[src/rtl/bsr_stack_pkg.sv]
// Shared types and constants for the bit-stack controller.
// No logic, no latency; naming only.
package bsr_stack_pkg;

    typedef enum logic [1:0] {
        IDLE  = 2'd0,
        SHIFT = 2'd1,
        RESP  = 2'd2
    } state_t;

    localparam logic OP_PUSH = 1'b1;
    localparam logic OP_POP  = 1'b0;
    localparam logic ID_A    = 1'b0;
    localparam logic ID_B    = ~ID_A;

    function automatic int idx_width(input int w);
        return (w > 1) ? $clog2(w) : 1;
    endfunction

endpackage

[src/rtl/bsr_rr_arb2.sv]
// Two-requester round-robin arbiter; combinational grant, last winner registered on i_advance.
// No backpressure: a grant is offered every cycle any request is high.
module bsr_rr_arb2
    import bsr_stack_pkg::*;
(
    input  logic       clk,
    input  logic       rst,
    input  logic [1:0] i_req,
    input  logic       i_advance,
    output logic [1:0] o_gnt
);

    logic r_last;

    always_comb begin
        o_gnt = i_req;
        if (i_req == 2'b11) begin
            o_gnt = (r_last == ID_B) ? 2'b01 : 2'b10;
        end
    end

    // Resetting to B hands the first contested grant to A.
    always_ff @(posedge clk or posedge rst) begin
        if (rst) begin
            r_last <= ID_B;
        end else if (i_advance && (|o_gnt)) begin
            r_last <= o_gnt[1];
        end
    end

endmodule

[src/rtl/bsr_stack_ctrl.sv]
// Word push/pop controller for a serial bit-stack; rsp_valid WORD_W+1 cycles after gnt (1 if rejected).
// Requests wait in IDLE until granted; BSR_STACK_CTRL_STATS_EN adds saturating ovf/unf counters.
module bsr_stack_ctrl
    import bsr_stack_pkg::*;
#(
    parameter int DEPTH  = 4,
    parameter int WORD_W = 2
) (
    input  logic                       clk,
    input  logic                       rst,
    input  logic                       a_req,
    input  logic                       a_op,
    input  logic [WORD_W-1:0]          a_wdata,
    output logic                       a_gnt,
    input  logic                       b_req,
    input  logic                       b_op,
    input  logic [WORD_W-1:0]          b_wdata,
    output logic                       b_gnt,
    output logic                       rsp_valid,
    output logic                       rsp_id,
    output logic                       rsp_err,
    output logic [WORD_W-1:0]          rsp_rdata,
    output logic [$clog2(DEPTH+1)-1:0] count,
    output logic                       full,
    output logic                       empty,
`ifdef BSR_STACK_CTRL_STATS_EN
    output logic [7:0]                 ovf_cnt,
    output logic [7:0]                 unf_cnt,
`endif
    output logic                       sr_enb,
    output logic                       sr_dir,
    output logic                       sr_in,
    input  logic                       sr_top,
    output logic                       sr_rstn
);

    localparam int CNT_W = $clog2(DEPTH+1);
    localparam int IDX_W = idx_width(WORD_W);

    state_t              r_state, w_state_nxt;
    logic [CNT_W-1:0]    r_count;
    logic [IDX_W-1:0]    r_idx;
    logic                r_id, r_op, r_err;
    logic [WORD_W-1:0]   r_wdata;
    logic                r_a_gnt, r_b_gnt;
    logic                r_rsp_valid, r_rsp_id, r_rsp_err;
    logic [WORD_W-1:0]   r_rsp_rdata;
    logic                r_sr_enb, r_sr_dir, r_sr_in, r_sr_rstn;

    logic [1:0]          w_gnt;
    logic                w_grant, w_gnt_id, w_gnt_op, w_fit;
    logic [WORD_W-1:0]   w_gnt_wdata, w_rdata_shift;
    logic                w_sr_enb_nxt, w_sr_dir_nxt, w_sr_in_nxt, w_rsp_valid_nxt;

    bsr_rr_arb2 u_arb (
        .clk       (clk),
        .rst       (rst),
        .i_req     ({b_req, a_req}),
        .i_advance (w_grant),
        .o_gnt     (w_gnt)
    );

    always_comb begin
        w_grant     = (r_state == IDLE) && (|w_gnt);
        w_gnt_id    = w_gnt[1] ? ID_B : ID_A;
        w_gnt_op    = w_gnt[1] ? b_op : a_op;
        w_gnt_wdata = w_gnt[1] ? b_wdata : a_wdata;
        if (w_gnt_op == OP_PUSH) begin
            w_fit = (int'(r_count) + WORD_W) <= DEPTH;
        end else begin
            w_fit = int'(r_count) >= WORD_W;
        end
    end

    always_ff @(posedge clk or posedge rst) begin
        if (rst) begin
            r_state <= IDLE;
        end else begin
            r_state <= w_state_nxt;
        end
    end

    // Pin drives lag the state by one cycle, so the last SHIFT bit lands on the RESP edge.
    always_comb begin
        w_state_nxt     = r_state;
        w_sr_enb_nxt    = 1'b0;
        w_sr_dir_nxt    = 1'b0;
        w_sr_in_nxt     = 1'b0;
        w_rsp_valid_nxt = 1'b0;
        unique case (r_state)
            IDLE: begin
                if (w_grant) begin
                    w_state_nxt = w_fit ? SHIFT : RESP;
                end
            end
            SHIFT: begin
                w_sr_enb_nxt = 1'b1;
                w_sr_dir_nxt = r_op;
                w_sr_in_nxt  = (r_op == OP_PUSH) ? r_wdata[r_idx] : 1'b0;
                if (r_idx == IDX_W'(WORD_W-1)) begin
                    w_state_nxt = RESP;
                end
            end
            RESP: begin
                w_rsp_valid_nxt = 1'b1;
                w_state_nxt     = IDLE;
            end
            default: begin
                w_state_nxt = IDLE;
            end
        endcase
    end

    generate
        if (WORD_W > 1) begin : g_shift_multi
            assign w_rdata_shift = {r_rsp_rdata[WORD_W-2:0], sr_top};
        end else begin : g_shift_single
            assign w_rdata_shift = sr_top;
        end
    endgenerate

    always_ff @(posedge clk or posedge rst) begin
        if (rst) begin
            r_count     <= '0;
            r_idx       <= '0;
            r_id        <= 1'b0;
            r_op        <= 1'b0;
            r_err       <= 1'b0;
            r_wdata     <= '0;
            r_a_gnt     <= 1'b0;
            r_b_gnt     <= 1'b0;
            r_rsp_valid <= 1'b0;
            r_rsp_id    <= 1'b0;
            r_rsp_err   <= 1'b0;
            r_rsp_rdata <= '0;
            r_sr_enb    <= 1'b0;
            r_sr_dir    <= 1'b0;
            r_sr_in     <= 1'b0;
            r_sr_rstn   <= 1'b0;
        end else begin
            r_sr_rstn   <= 1'b1;
            r_a_gnt     <= w_grant && (w_gnt_id == ID_A);
            r_b_gnt     <= w_grant && (w_gnt_id == ID_B);
            r_sr_enb    <= w_sr_enb_nxt;
            r_sr_dir    <= w_sr_dir_nxt;
            r_sr_in     <= w_sr_in_nxt;
            r_rsp_valid <= w_rsp_valid_nxt;
            r_rsp_id    <= w_rsp_valid_nxt && r_id;
            r_rsp_err   <= w_rsp_valid_nxt && r_err;

            if (w_grant) begin
                r_id    <= w_gnt_id;
                r_op    <= w_gnt_op;
                r_wdata <= w_gnt_wdata;
                r_err   <= ~w_fit;
                r_idx   <= '0;
            end else if (r_state == SHIFT) begin
                r_idx <= r_idx + 1'b1;
            end

            if (r_sr_enb) begin
                r_count <= r_sr_dir ? r_count + 1'b1 : r_count - 1'b1;
            end

            // Popped bits arrive MSB first; the response word doubles as the deserializer.
            if (w_grant || r_rsp_valid) begin
                r_rsp_rdata <= '0;
            end else if (r_sr_enb && (r_sr_dir == OP_POP)) begin
                r_rsp_rdata <= w_rdata_shift;
            end
        end
    end

`ifdef BSR_STACK_CTRL_STATS_EN
    logic [7:0] r_ovf_cnt, r_unf_cnt;

    always_ff @(posedge clk or posedge rst) begin
        if (rst) begin
            r_ovf_cnt <= '0;
            r_unf_cnt <= '0;
        end else if (w_grant && !w_fit) begin
            if (w_gnt_op == OP_PUSH) begin
                if (r_ovf_cnt != 8'hFF) r_ovf_cnt <= r_ovf_cnt + 1'b1;
            end else begin
                if (r_unf_cnt != 8'hFF) r_unf_cnt <= r_unf_cnt + 1'b1;
            end
        end
    end

    assign ovf_cnt = r_ovf_cnt;
    assign unf_cnt = r_unf_cnt;
`endif

    assign a_gnt     = r_a_gnt;
    assign b_gnt     = r_b_gnt;
    assign rsp_valid = r_rsp_valid;
    assign rsp_id    = r_rsp_id;
    assign rsp_err   = r_rsp_err;
    assign rsp_rdata = r_rsp_rdata;
    assign count     = r_count;
    assign full      = int'(r_count) > (DEPTH - WORD_W);
    assign empty     = int'(r_count) < WORD_W;
    assign sr_enb    = r_sr_enb;
    assign sr_dir    = r_sr_dir;
    assign sr_in     = r_sr_in;
    assign sr_rstn   = r_sr_rstn;

endmodule
[config.mk]
export PLATFORM = ihp-sg13g2
export DESIGN_NAME = bsr_stack_ctrl
export DESIGN_NICKNAME = d
export VERILOG_FILES = /design/src/rtl/bsr_stack_pkg.sv /design/src/rtl/bsr_rr_arb2.sv /design/src/rtl/bsr_stack_ctrl.sv
export SDC_FILE = /design/constraint.sdc
export NUM_CORES = 1
export LEC_CHECK = 0
export BUFFER_PORTS_ARGS = -buffer_cell sg13g2_buf_2
export CAP_MARGIN = 20
export CORE_MARGIN = 20
export CORE_UTILIZATION = 38
export DETAILED_ROUTE_END_ITERATION = 12
export PLACE_DENSITY_LB_ADDON = 0.25
export SKIP_CTS_REPAIR_TIMING = 1
export SYNTH_ARGS = -nofsm -noshare
export SYNTH_HDL_FRONTEND = slang
export SYNTH_SLANG_ARGS = --single-unit
[constraint.sdc]
create_clock -name clk -period 2 [get_ports clk]
set_input_delay 0.2 -clock clk [delete_from_list [all_inputs] [get_ports clk]]
set_output_delay 0.2 -clock clk [all_outputs]
set_load 0.01 [all_outputs]
[ihp-sg13g2_excerpts/config.mk]
# Some lines of ihp-sg13g2/config.mk
# The design's config.mk overrides what is set with ?=.
export DONT_USE_CELLS += \
sg13g2_lgcp_1 \
sg13g2_sighold \
sg13g2_slgcp_1 \
sg13g2_dfrbp_2
export IO_PLACER_V ?= Metal2
export IO_PLACER_H ?= Metal3
export CORE_MARGIN ?= 17.5
export PLACE_DENSITY ?= 0.65
export MIN_ROUTING_LAYER    ?= Metal2
export MAX_ROUTING_LAYER    ?= Metal5
[ihp-sg13g2_excerpts/tech.lef]
# Some lines of ihp-sg13g2/lef/sg13g2_tech.lef
LAYER Metal2
  TYPE ROUTING ;
  DIRECTION VERTICAL ;
  PITCH 0.48 ;
  WIDTH 0.20 ;
END Metal2
LAYER Metal3
  TYPE ROUTING ;
  DIRECTION HORIZONTAL ;
  PITCH 0.42 ;
  WIDTH 0.20 ;
END Metal3
LAYER Metal4
  TYPE ROUTING ;
  DIRECTION VERTICAL ;
  PITCH 0.48 ;
  WIDTH 0.20 ;
END Metal4
LAYER Metal5
  TYPE ROUTING ;
  DIRECTION HORIZONTAL ;
  PITCH 0.42 ;
  WIDTH 0.20 ;
END Metal5
# Some lines of ihp-sg13g2/lef/sg13g2_stdcell.lef
SITE CoreSite
  CLASS CORE ;
  SIZE 0.48 BY 3.78 ;
END CoreSite
[ihp-sg13g2_excerpts/setRC.tcl]
# Some lines of ihp-sg13g2/setRC.tcl
# kohm/um and pF/um, for estimates until the routed wires are extracted.
set_layer_rc -layer Metal2 -resistance 2.53519E-03 -capacitance 1.69121E-04
set_layer_rc -layer Metal3 -resistance 1.54329E-03 -capacitance 1.82832E-04
set_layer_rc -layer Metal4 -resistance 6.31424E-04 -capacitance 1.66454E-04
set_layer_rc -layer Metal5 -resistance 6.84051E-04 -capacitance 8.57431E-05
set_wire_rc -signal -resistance 2.07259E-03 -capacitance 1.73072E-04
set_wire_rc -clock -resistance 2.48603E-03 -capacitance 1.44812E-04
[ihp-sg13g2_excerpts/cells.lib]
/* Excerpt of the cell library that the flow read, with its values unchanged. It holds, for a
   selection of cell families, the type with the most total area after synthesis of the first run.
   It also covers part of the worst setup path after layout of the first run. Delay tables are given
   for some arcs of that path, cut to the rows and columns near its slews and loads. Other cells,
   attributes and tables are omitted. */
/* ihp-sg13g2/lib/sg13g2_stdcell_typ_1p20V_25C.lib */
library (sg13g2_stdcell_typ_1p20V_25C) {
  delay_model : table_lookup;
  capacitive_load_unit (1,pf);
  leakage_power_unit : "1pW";
  time_unit : "1ns";
  voltage_unit : "1V";
  input_threshold_pct_fall : 50;
  input_threshold_pct_rise : 50;
  nom_temperature : 25;
  nom_voltage : 1.2;
  output_threshold_pct_fall : 50;
  output_threshold_pct_rise : 50;
  slew_lower_threshold_pct_fall : 20;
  slew_lower_threshold_pct_rise : 20;
  slew_upper_threshold_pct_fall : 80;
  slew_upper_threshold_pct_rise : 80;
  operating_conditions (sg13g2_stdcell_typ_1p20V_25C) {
    process : 1;
    temperature : 25;
    voltage : 1.2;
  }
  lu_table_template (TIMING_DELAY_7x7ds1) {
    variable_1 : input_net_transition;
    variable_2 : total_output_net_capacitance;
  }
  cell (sg13g2_and2_1) {
    area : 9.072;
    cell_leakage_power : 137.61;
    pin (X) {
      direction : "output";
      function : "(A*B)";
      max_capacitance : 0.3;
    }
    pin (A) {
      direction : "input";
      capacitance : 0.00254256;
    }
    pin (B) {
      direction : "input";
      capacitance : 0.00253612;
    }
  }
  cell (sg13g2_dfrbpq_1) {
    area : 48.9888;
    cell_leakage_power : 510.516;
    pin (Q) {
      direction : "output";
      function : "IQ";
      max_capacitance : 0.3;
      timing () {
        related_pin : "CLK";
        timing_sense : non_unate;
        timing_type : rising_edge;
        cell_fall (TIMING_DELAY_7x7ds1) {
          index_1 ("0.0186, 0.0966");
          index_2 ("0.001, 0.0234, 0.039");
          values ( \
            "0.154285, 0.209118, 0.243731", \
            "0.191894, 0.246853, 0.281603" \
          );
        }
      }
    }
    pin (CLK) {
      direction : "input";
      capacitance : 0.00276968;
    }
    pin (D) {
      direction : "input";
      capacitance : 0.00141962;
    }
    pin (RESET_B) {
      direction : "input";
      capacitance : 0.00508666;
    }
    ff (IQ,IQN) {
      clear : "RESET_B'";
      clocked_on : "CLK";
      next_state : "D";
    }
  }
  cell (sg13g2_mux2_1) {
    area : 18.144;
    cell_leakage_power : 246.339;
    pin (X) {
      direction : "output";
      function : "(!S*A0)+(S*A1)";
      max_capacitance : 0.3;
    }
    pin (A0) {
      direction : "input";
      capacitance : 0.00278055;
    }
    pin (A1) {
      direction : "input";
      capacitance : 0.00288461;
    }
    pin (S) {
      direction : "input";
      capacitance : 0.00505031;
    }
  }
  cell (sg13g2_nand3_1) {
    area : 9.072;
    pin (Y) {
      direction : "output";
      function : "!(A*B*C)";
      max_capacitance : 0.3;
      timing () {
        related_pin : "B";
        timing_sense : negative_unate;
        timing_type : combinational;
        cell_rise (TIMING_DELAY_7x7ds1) {
          index_1 ("0.0186, 0.0966, 0.174");
          index_2 ("0.001, 0.0234");
          values ( \
            "0.0295372, 0.0930953", \
            "0.057047, 0.136423", \
            "0.0721303, 0.171405" \
          );
        }
      }
    }
    pin (A) {
      direction : "input";
      capacitance : 0.00287977;
    }
    pin (B) {
      direction : "input";
      capacitance : 0.00300949;
    }
    pin (C) {
      direction : "input";
      capacitance : 0.00297917;
    }
  }
  cell (sg13g2_nor2_1) {
    area : 7.2576;
    cell_leakage_power : 82.9235;
    pin (Y) {
      direction : "output";
      function : "!(A+B)";
      max_capacitance : 0.3;
    }
    pin (A) {
      direction : "input";
      capacitance : 0.00304068;
    }
    pin (B) {
      direction : "input";
      capacitance : 0.00291906;
    }
  }
  cell (sg13g2_o21ai_1) {
    area : 9.072;
    cell_leakage_power : 126.64;
    pin (Y) {
      direction : "output";
      function : "!((A1+A2)*B1)";
      max_capacitance : 0.3;
    }
    pin (A1) {
      direction : "input";
      capacitance : 0.00337155;
    }
    pin (A2) {
      direction : "input";
      capacitance : 0.0033406;
    }
    pin (B1) {
      direction : "input";
      capacitance : 0.00320963;
    }
  }
  cell (sg13g2_or2_1) {
    area : 9.072;
    pin (X) {
      direction : "output";
      function : "(A+B)";
      max_capacitance : 0.3;
      timing () {
        related_pin : "A";
        timing_sense : positive_unate;
        timing_type : combinational;
        cell_fall (TIMING_DELAY_7x7ds1) {
          index_1 ("0.0186, 0.0966");
          index_2 ("0.001, 0.0234, 0.039");
          values ( \
            "0.0927283, 0.157376, 0.193404", \
            "0.122088, 0.187558, 0.223618" \
          );
        }
      }
    }
    pin (A) {
      direction : "input";
      capacitance : 0.00246875;
    }
    pin (B) {
      direction : "input";
      capacitance : 0.00229712;
    }
  }
  cell (sg13g2_or4_1) {
    area : 14.5152;
    pin (X) {
      direction : "output";
      function : "(A+B+C+D)";
      max_capacitance : 0.3;
      timing () {
        related_pin : "A";
        timing_sense : positive_unate;
        timing_type : combinational;
        cell_fall (TIMING_DELAY_7x7ds1) {
          index_1 ("0.0186, 0.0966, 0.174");
          index_2 ("0.001, 0.0234");
          values ( \
            "0.186325, 0.273292", \
            "0.21251, 0.299456", \
            "0.231399, 0.318971" \
          );
        }
      }
    }
    pin (A) {
      direction : "input";
      capacitance : 0.00258785;
    }
    pin (B) {
      direction : "input";
      capacitance : 0.00249715;
    }
    pin (C) {
      direction : "input";
      capacitance : 0.00246439;
    }
    pin (D) {
      direction : "input";
      capacitance : 0.00238229;
    }
  }
}
The excerpt's cells in the synthesized netlist of the first run

Instances and area:

| library cell     | number | area (um^2) |
|---|---|---|
| dfrbpq_1         | 23     | 1,126.7 |
| mux2_1           | 5      | 90.7 |
| and2_1           | 7      | 63.5 |
| o21ai_1          | 7      | 63.5 |
| nor2_1           | 6      | 43.5 |
| nand3_1          | 4      | 36.3 |
| or4_1            | 2      | 29.0 |
| or2_1            | 3      | 27.2 |
| other types (12) | 32     | 303.0 |
| total            | 89     | 1,783.6 |

Slew, load and delay along the final worst setup path of the first run

With extracted wires. A load is pins plus wire; the timer also models wire resistance, so a delay can differ from the table's value at that load.

Kind: register to register
Clock arrival at the launching flip-flop: 0.2027 ns

Arc by arc:

| library cell | timing arc | edge in and out | wire delay to the input (ns) | slew at the input (ns) | fanout | load capacitance (pF) | arc delay (ns) | arrival at the output (ns) |
|---|---|---|---|---|---|---|---|---|
| dfrbpq_1     | CLK->Q     | rise->fall      | 0.0000                       | 0.0737                 | 4      | 0.0157                | 0.2167         | 0.4194 |
| or2_1        | A->X       | fall->fall      | 0.0001                       | 0.0561                 | 4      | 0.0156                | 0.1491         | 0.5687 |
| or2_1        | A->X       | fall->fall      | 0.0001                       | 0.0645                 | 8      | 0.0330                | 0.1971         | 0.7659 |
| or4_1        | A->X       | fall->fall      | 0.0002                       | 0.1131                 | 2      | 0.0071                | 0.2403         | 1.0064 |
| nand3_1      | B->Y       | fall->rise      | 0.0000                       | 0.0542                 | 1      | 0.0032                | 0.0492         | 1.0556 |

Arrival: 1.0556 ns
Data required time: 2.0916 ns
Path slack: 1.0360 ns

==> results_dict.tcl, run 1 <==
set metrics [dict create \
    slowest_stage "or4_1" \
    routed_wl_microns 2978 \
    yosys.area_share.simple 0.1923 \
    track_usage 0.03661 \
    synth_warnings 1 \
    clk_pin_slew_worst_paths_ns 0.07 \
    gp_congestion 0.5270 \
    worst_pin_slew_ns 0.2366 \
    max_stage_delay_ns 0.24 \
    wl_per_cell_microns 24.21 \
    grt_max_degree 9 \
    hold_viol 0 \
    slew_violations 0 \
    syn_nets 100 \
    period_needed_ns 0.9640 \
    cp_common_cell "or2_1" \
    worst_clock_skew_ns 0.01080 \
    path_class "flip-flop to flip-flop" \
    area_growth_pct 16.48 \
    irDropWorstVdd_v 0.004837 \
    synth_mux_area_frac 0.05086 \
    startpoint_type "flip-flop" \
    dp_slack_ns 1.051 \
    cts_made_buffers 5 \
    cts_root_buffer "buf_2" \
    antenna_found_initial 0 \
    cellPowerDensity_nw_per_um2 717.0 \
    drv_fanout 0 \
    clock_path_buffers 2 \
    slew_headroom 0.9056 \
    synth_xor_area_frac 0.03255 \
    finalCritPeriodShare 0.4820 \
    hold_depth 3 \
    tns_ns 0 \
    cp.required_ns 2.09 \
    status "finished clean" \
    route.detailed.drc 0 \
    min-delay-path-class "input port to flip-flop" \
    grt_pass1_vias 762 \
    synth_area_per_cell_sq_um 20.04 \
    antenna_cells 0 \
    n_tap_cell 0 \
    synth_compound_area_frac 0.06511 \
    clock_latency_ns 0.20 \
    cpLargestDelayFamily "simple AND/OR/NAND/NOR gates" \
    die-height_microns 108.5 \
    ios 27 \
    route.vias.total 692 \
    cts_tree "built" \
    core_area_sq_um 4380 \
    layout_commonest_cell "buf_2" \
    cts.sinks 23 \
    grt_pass1_wl_microns 4651 \
    fmax_ghz 1.037 \
    finalSetupViolations 0 \
    ant_nets 0 \
    ff2ff_path_depth 4 \
    grt_overflow 0 \
    final_nets 135 \
    drive_above_1_share 0.2520 \
    max-cap-violations 0 \
    leakage_nw 152.3 \
    initial_core_util 0.4072 \
    path_depth 4 \
    ys_seq_area_frac 0.6317 \
    netlist_area_sq_um 1784 \
    first_iter_violations 35 \
    cp_max_fo 8 \
    die_width_microns 108.5 \
    dpl.hpwl_microns 2351 \
    drt_pass1_iterations 4 \
    die_area_sq_um 11770 \
    crit_path_end_kind "flip-flop" \
    cp-startpoint "r_state[0]" \
    vias_per_cell 5.626 \
    htree_num_levels 2 \
    row_count 17 \
    timing.rr.start "r_state[0]" \
    timing.final.ws_setup_ns 1.036 \
    synth_comb_area_leader "simple AND/OR/NAND/NOR gates" \
    ys_seq_elements 23 \
    mostFrequentLayoutCells "buf_2, dfrbpq_1, and2_1, o21ai_1" \
    syn_inst 89 \
    rsz0062_at_grt "no" \
    path_buf_inv 0 \
    io_buffers 26 \
    crit_arrival_ns 1.06 \
    hp-start "b_wdata[1]" \
    crit_chain "or2_1 -> or2_1 -> or4_1 -> nand3_1" \
    ys_types 20 \
]
## worst reg2reg max path: cells and delay by family, from the launching register on
family,cells,stage delay (ns)
and+or+nand+nor,4,0.64
DFF,1,0.22
## through the flow
stage	instance area, sq um	hold WS [ns]	instances	utilization	total power, W
after floorplan	1784	0.2541	89	-	0.001212
after global placement	2027	0.2652	117	0.4627	0.001358
after detailed placement	2027	0.2705	117	0.4627	0.001364
after CTS	2077	0.1460	123	0.4743	0.001504
after global routing	2077	0.1468	123	0.4743	0.001573
final	2077	0.1546	123	0.4743	0.001490
## per-layer routing
metal | vias up | GRT usage | wire, microns
Metal1 | 383 | - | -
Metal2 | 301 | 0.08697 | 1521
Metal3 | 8 | 0.06243 | 1434
Metal4 | 0 | 0 | 23
Metal5 | - | 0 | 0
## sequential cells by signal, indices dropped and copies added (netlist names), 2 cells and up
name       flops
count          3
r_state        2
r_wdata        2
rsp_rdata      2
## where the power goes
part / switching (W) / total, W / internal [W]
Combinational: 0.000186 / 0.000395 / 0.000209
Clock: 0.0000934 / 0.000145 / 0.0000516
Sequential: 0.0000849 / 0.000950 / 0.000865
Total: 0.000364 / 0.00149 / 0.00113
## kinds of logic after synthesis
family / after synthesis
xor gates and xnor gates: 4
buffers and inverters: 6
other: 1
muxes: 5
and+or+nand+nor: 38
DFF: 23
AOI/OAI and AO/OA: 12
## worst paths after layout
kind | to | slack, ns
hold reg to reg | rsp_id | 0.28
hold / removal | r_wdata[1] | 0.15
max in group asynchronous | sr_enb | 1.46
setup / recovery | r_state[1] | 1.04
setup reg to reg | r_state[1] | 1.04
min in group asynchronous | rsp_err | 0.24
## cell type report
cell class                 instances  area (sq um)
fill                             266          2302
sequential                        23          1127
multi-input combinational         59         607.8
timing repair buffer              29         257.6
clock buffer                       5         45.36
inverter                           5         27.22
tie                                1         7.258
clock inverter                     1         5.443
## cell usage after synthesis, drive strengths merged
cell type | count | share of area
xnor2 | 3 | 0.024
nor3 | 4 | 0.020
nor2b | 2 | 0.010
a21o | 2 | 0.014
or4 | 2 | 0.016
xor2 | 1 | 0.0081
tiehi | 1 | 0.0041
o21ai | 7 | 0.036
nand3 | 4 | 0.020
buf | 1 | 0.0081
mux2 | 5 | 0.051
nand2 | 5 | 0.020
and3 | 2 | 0.014
and2 | 7 | 0.036
or2 | 3 | 0.015
nor2 | 6 | 0.024
nand2b | 3 | 0.015
inv | 5 | 0.015
dfrbpq | 23 | 0.63
a21oi | 3 | 0.015
Power figures use the tool's default switching activity.
==> run 2, diff against run 1 <==
- clock period: 2 -> 0.8 ns (I/O delays scaled with it)
==> run 2 against run 1 <==
The flow now finishes with violations (setup timing). Wire length is 9.0% higher. First-iteration DRC count up 26%. Maximum frequency up 15%. Final cell count increased by 13%. Worst hold slack got worse by 0.11 ns. Final area is 9.3% higher. Clock power increased by 150%. Largest power group unchanged.
==> results_dict.tcl, run 2 (synthesis results as in run 1) <==
set metrics [dict create \
    drt_pass1_iterations 4 \
    top_usage_layer "Metal2" \
    layout_commonest_cell "buf_2" \
    finalCritPeriodShare 1.049 \
    switching_share 0.2496 \
    cts.sinks 23 \
    min-delay-path-class "input port to flip-flop" \
    gr-usage-metal2 0.09587 \
    cp.required_ns 0.88 \
    stdcell_count 139 \
    path_class "flip-flop to flip-flop" \
    htree_num_levels 2 \
    mostFrequentLayoutCells "buf_2, dfrbpq_1, buf_1, and2_1, o21ai_1" \
    routed_wl_microns 3247 \
    route.detailed.drc 0 \
    dp.cells 130 \
    grt_use_metal4 0 \
    wl_metal2_microns 1736 \
    finalSetupViolations 6 \
    area_growth_pct 27.26 \
    grt_max_degree 9 \
    fillCellCount 268 \
    gp_congestion 0.5281 \
    core_area_sq_um 4380 \
    dpl.hpwl_microns 2531 \
    initial_core_util 0.4072 \
    worst_clock_skew_ns 0.007033 \
    timing.final.ws_setup_ns -0.03947 \
    cts_made_buffers 5 \
    ant_nets 0 \
    area.sequential_sq_um 1132 \
    track_usage 0.03842 \
    clock_latency_ns 0.20 \
    vias_per_cell 5.460 \
    p_switching_w 0.001002 \
    final_nets 151 \
    grt_pass1_wl_microns 4852 \
    clk_pin_slew_worst_paths_ns 0.07 \
    p_comb_frac 0.323 \
    cp_max_fo 3 \
    n_tap_cell 0 \
    max-cap-violations 0 \
    status "complete, but fails checks" \
    multi_input_area_sq_um 644.1 \
    wl_per_cell_microns 23.36 \
    startpoint_type "flip-flop" \
    slew_violations 0 \
    row_count 17 \
    leakage_nw 141.3 \
    p_clk_frac 0.089 \
    die_width_microns 108.5 \
    die-height_microns 108.5 \
    slew_headroom 0.9096 \
    tns_ns -0.1811 \
    grt_use_metal3 0.06213 \
    cellPowerDensity_nw_per_um2 1769 \
    fmax_ghz 1.191 \
    drive_above_1_share 0.3309 \
    crit_arrival_ns 0.92 \
    irDropWorstVdd_v 0.008923 \
    hold_viol 0 \
    antenna_found_initial 0 \
    fin_hold_ws_ns 0.04516 \
    crit_path_end_kind "flip-flop" \
    worst_pin_slew_ns 0.2268 \
    max_stage_delay_ns 0.20 \
    grt_overflow 0 \
    violations "setup timing" \
    grt_pass1_vias 763 \
    internal_power_w 0.003013 \
    cts_tree "built" \
    cpLargestDelayFamily "simple AND/OR/NAND/NOR gates" \
    die_area_sq_um 11770 \
    ios 27 \
    crit_chain "or2_1 -> or2_1 -> or4_1 -> nand3_1" \
    slowest_stage "dfrbpq_1" \
    rrSetupSlack_ns -0.04 \
    first_iter_violations 44 \
    wl_metal4_microns 21 \
    routed-wl-metal3_microns 1489 \
    path_buf_inv 0 \
    antenna_cells 0 \
    cp_common_cell "or2_1" \
    route.vias.total 759 \
    period_needed_ns 0.8395 \
    largest_reg_flops 3 \
    power_frac_seq 0.589 \
    clock_path_buffers 2 \
    io_buffers 26 \
    rsz0062_at_grt "yes" \
    cts_root_buffer "buf_2" \
    dp_slack_ns -0.07038 \
    p_total_w 0.004015 \
    drv_fanout 0 \
]
run 2: changes by cell type in the layout (fill, tap and decap cells not counted), sizes merged:
cell / delta
buf: +16
run 2: worst paths after layout:
path                            start         end  cells past startpoint
max                        r_state[1]       r_err                      4
min reg2reg                      r_id      rsp_id                      1
max in group asynchronous         rst    count[0]                      3
min                        b_wdata[1]  r_wdata[1]                      3
max reg2reg                r_state[1]       r_err                      4
min in group asynchronous         rst     sr_rstn                      2
run 2: per-stage QoR:
stage	instance area (sq um)	util
floorplan	1793	-
global placement	2128	0.4859
detailed placement	2128	0.4859
CTS	2179	0.4975
global route	2270	0.5182
finish	2270	0.5182
run 2: power groups by stage:
stage	combinational (W)	sequential, W	clock (W)
after detailed placement	0.00115	0.00237	0
after global routing	0.00142	0.00239	0.000400
after CTS	0.00116	0.00234	0.000368
final	0.00130	0.00236	0.000356
after global placement	0.00113	0.00236	0
after floorplan	0.000654	0.00240	0
run 2: area by class of cell:
cell class / count / share of cell area
timing repair buffer: 45 / 0.1791
tie: 1 / 0.003197
inverter: 5 / 0.01279
multi-input combinational: 59 / 0.2838
sequential: 23 / 0.4988
clock inverter: 1 / 0.002398
clock buffer: 5 / 0.01998
run 2: routing by layer:
layer	share of wire	vias to the layer above
Metal3	0.46	6
Metal1	-	415
Metal5	0	-
Metal2	0.53	338
Metal4	0.0065	0
run 2: tightest hold or removal path, delay by kind of cell:
kind                   cells  cell delay (ns)
buffers and inverters      1             0.06
AND/OR/NAND/NOR            1             0.04
AO/OA/AOI/OAI              1             0.04
==> run 3, diff against run 2 <==
- CTS_BUF_LIST: not set -> sg13g2_buf_16
- SYNTH_HIERARCHICAL: not set -> 1
==> run 3 against run 2 <==
The run still ends with setup timing unresolved. Combinational power decreased by 9%. Utilization is 3.4 points higher. Worst hold slack improved by 0.10 ns. Via count fell by 12%. Worst setup slack got worse by 0.077 ns. Largest power group unchanged.
==> results_dict.tcl, run 3 <==
set metrics [dict create \
    routed_wl_microns 2913 \
    wl_per_cell_microns 22.58 \
    yosysTopAreaCell "dfrbpq_1" \
    cts_root_buffer "buf_16" \
    stdcell_area_sq_um 2400 \
    slew_headroom 0.9080 \
    die-height_microns 108.0 \
    max_stage_delay_ns 0.18 \
    r2r-end "r_err" \
    synth_area_per_cell_sq_um 22.26 \
    crit_chain "nand2b_1 -> and2_2 -> mux2_1 -> mux2_2 -> mux2_1" \
    first_iter_violations 42 \
    mostFrequentLayoutCells "buf_2, dfrbpq_1, buf_1, and2_1, mux2_1" \
    p_switching_w 0.001019 \
    antenna_found_initial 0 \
    dp.cells 122 \
    path_class "flip-flop to flip-flop" \
    slowest_stage "mux2_1" \
    fillCellCount 244 \
    cp_common_cell "mux2_1" \
    crit_path_end_kind "flip-flop" \
    drt_pass1_iterations 4 \
    largest_reg_flops 3 \
    n_tap_cell 0 \
    period_needed_ns 0.9169 \
    initial_core_util 0.4043 \
    cts_tree "built" \
    ant_nets 0 \
    grt_overflow 0 \
    cp_max_fo 4 \
    ios 27 \
    power_frac_seq 0.494 \
    yosysMostFrequentCell "dfrbpq_1" \
    cts.sinks 23 \
    route.vias.total 666 \
    clock_latency_ns 0.13 \
    fin_hold_ws_ns 0.1484 \
    rsz0062_at_grt "yes" \
    synthTopCellsByCount "dfrbpq_1, and2_1, mux2_1" \
    syn_nets 90 \
    irDropWorstVdd_v 0.01009 \
    switching_share 0.2126 \
    min-delay-path-class "input port to asynchronous set/reset pin" \
    grt_max_degree 9 \
    grt_pass1_vias 701 \
    final_nets 141 \
    ys_seq_elements 23 \
    vias_per_cell 5.163 \
    gp_congestion 0.5359 \
    gr-usage-metal2 0.09032 \
    drive_above_1_share 0.3488 \
    top_usage_layer "Metal2" \
    status "complete, but fails checks" \
    drv_fanout 0 \
    finalCritPeriodShare 1.146 \
    cp.required_ns 0.81 \
    max-cap-violations 0 \
    die_area_sq_um 11670 \
    p_comb_frac 0.247 \
    io_buffers 26 \
    clock_path_buffers 2 \
    crit_arrival_ns 0.93 \
    timing.rr.start "u_arb/r_last" \
    slew_violations 0 \
    ys_types 22 \
    ys_seq_area_frac 0.6409 \
    leakage_nw 138.6 \
    track_usage 0.03592 \
    synth_warnings 4 \
    hold_viol 0 \
    synth_flop_cell "dfrbpq_1" \
    antenna_cells 0 \
    core_area_sq_um 4349 \
    multi_input_area_sq_um 609.6 \
    timing.final.ws_setup_ns -0.1169 \
    htree_num_levels 2 \
    worst_pin_slew_ns 0.2308 \
    path_buf_inv 0 \
    cpLargestDelayFamily "multiplexers" \
    row_count 17 \
    internal_power_w 0.003773 \
    synth_area_leaders "dfrbpq_1, mux2_1, and2_1" \
    layout_commonest_cell "buf_2" \
    syn_inst 79 \
    final_util 0.5519 \
    cellPowerDensity_nw_per_um2 1996 \
    synth_top_area_frac 0.6409 \
    route.detailed.drc 0 \
    stdcell_count 129 \
    startpoint_type "flip-flop" \
    area.sequential_sq_um 1127 \
    die_width_microns 108.0 \
    violations "setup timing" \
    netlist_area_sq_um 1758 \
    area_growth_pct 36.53 \
    clk_pin_slew_worst_paths_ns 0.02 \
    cts_made_buffers 5 \
    grt_use_metal3 0.05753 \
    finalSetupViolations 10 \
    fmax_ghz 1.091 \
    placed_area_sq_um 2150 \
    ff2ff_path_depth 5 \
    grt_pass1_wl_microns 4420 \
    worst_clock_skew_ns 0.001463 \
    rrSetupSlack_ns -0.12 \
    grt_use_metal4 0 \
    dpl.hpwl_microns 2312 \
    p_clk_frac 0.260 \
]
[run 3: cell type report]
class                   instances  area share
flip-flops and latches         23      0.4694
multi-input cells              50      0.2540
clock inverters                 1    0.002268
repair buffers                 44      0.1633
clock buffers                   5     0.09448
inverters                       5     0.01361
tie cells                       1    0.003023
[run 3: kinds of logic (layout without fill, tap and decap cells)]
| group | Yosys count | after routing | synth area share |
|---|---|---|---|
| buffers and inverters | 5 | 55 | 0.01651 |
| multiplexers | 11 | 11 | 0.1176 |
| other | 1 | 1 | 0.004128 |
| AO/OA/AOI/OAI | 9 | 9 | 0.05263 |
| XOR/XNOR | 4 | 4 | 0.03302 |
| AND/OR/NAND/NOR | 26 | 26 | 0.1352 |
| flip-flops | 23 | 23 | 0.6409 |
[run 3: how the worst max path moves through the flow]
stage	start	slack (ns)	cells past startpoint	endpoint
floorplan	u_arb/r_last	-0.14	5	r_err
global placement	u_arb/r_last	-0.09	5	r_err
detailed placement	u_arb/r_last	-0.11	5	r_err
CTS	u_arb/r_last	-0.12	5	r_err
global route	u_arb/r_last	-0.16	5	r_err
finish	u_arb/r_last	-0.12	5	r_err
[run 3: power by group through the flow]
stage | registers [W] | logic [W] | clock network, W
after floorplan | 0.00241 | 0.000652 | 0
after global placement | 0.00236 | 0.00116 | 0
after detailed placement | 0.00237 | 0.00118 | 0
after CTS | 0.00236 | 0.00118 | 0.00126
after global routing | 0.00240 | 0.00130 | 0.00130
final | 0.00237 | 0.00118 | 0.00124
[run 3: routing by layer]
metal   wire, microns  part of all wire
Metal5              0                 0
Metal4             26            0.0089
Metal3           1325              0.45
Metal2           1560              0.54
[run 3: metrics by stage]
step,setup WS [ns],setup TNS [ns],total power (W)
final,-0.1169,-0.6653,0.004792
after global routing,-0.1645,-1.197,0.005007
after CTS,-0.1233,-0.7634,0.004810
after detailed placement,-0.1102,-0.6907,0.003550
after global placement,-0.08884,-0.5964,0.003522
after floorplan,-0.1359,-0.6404,0.003066
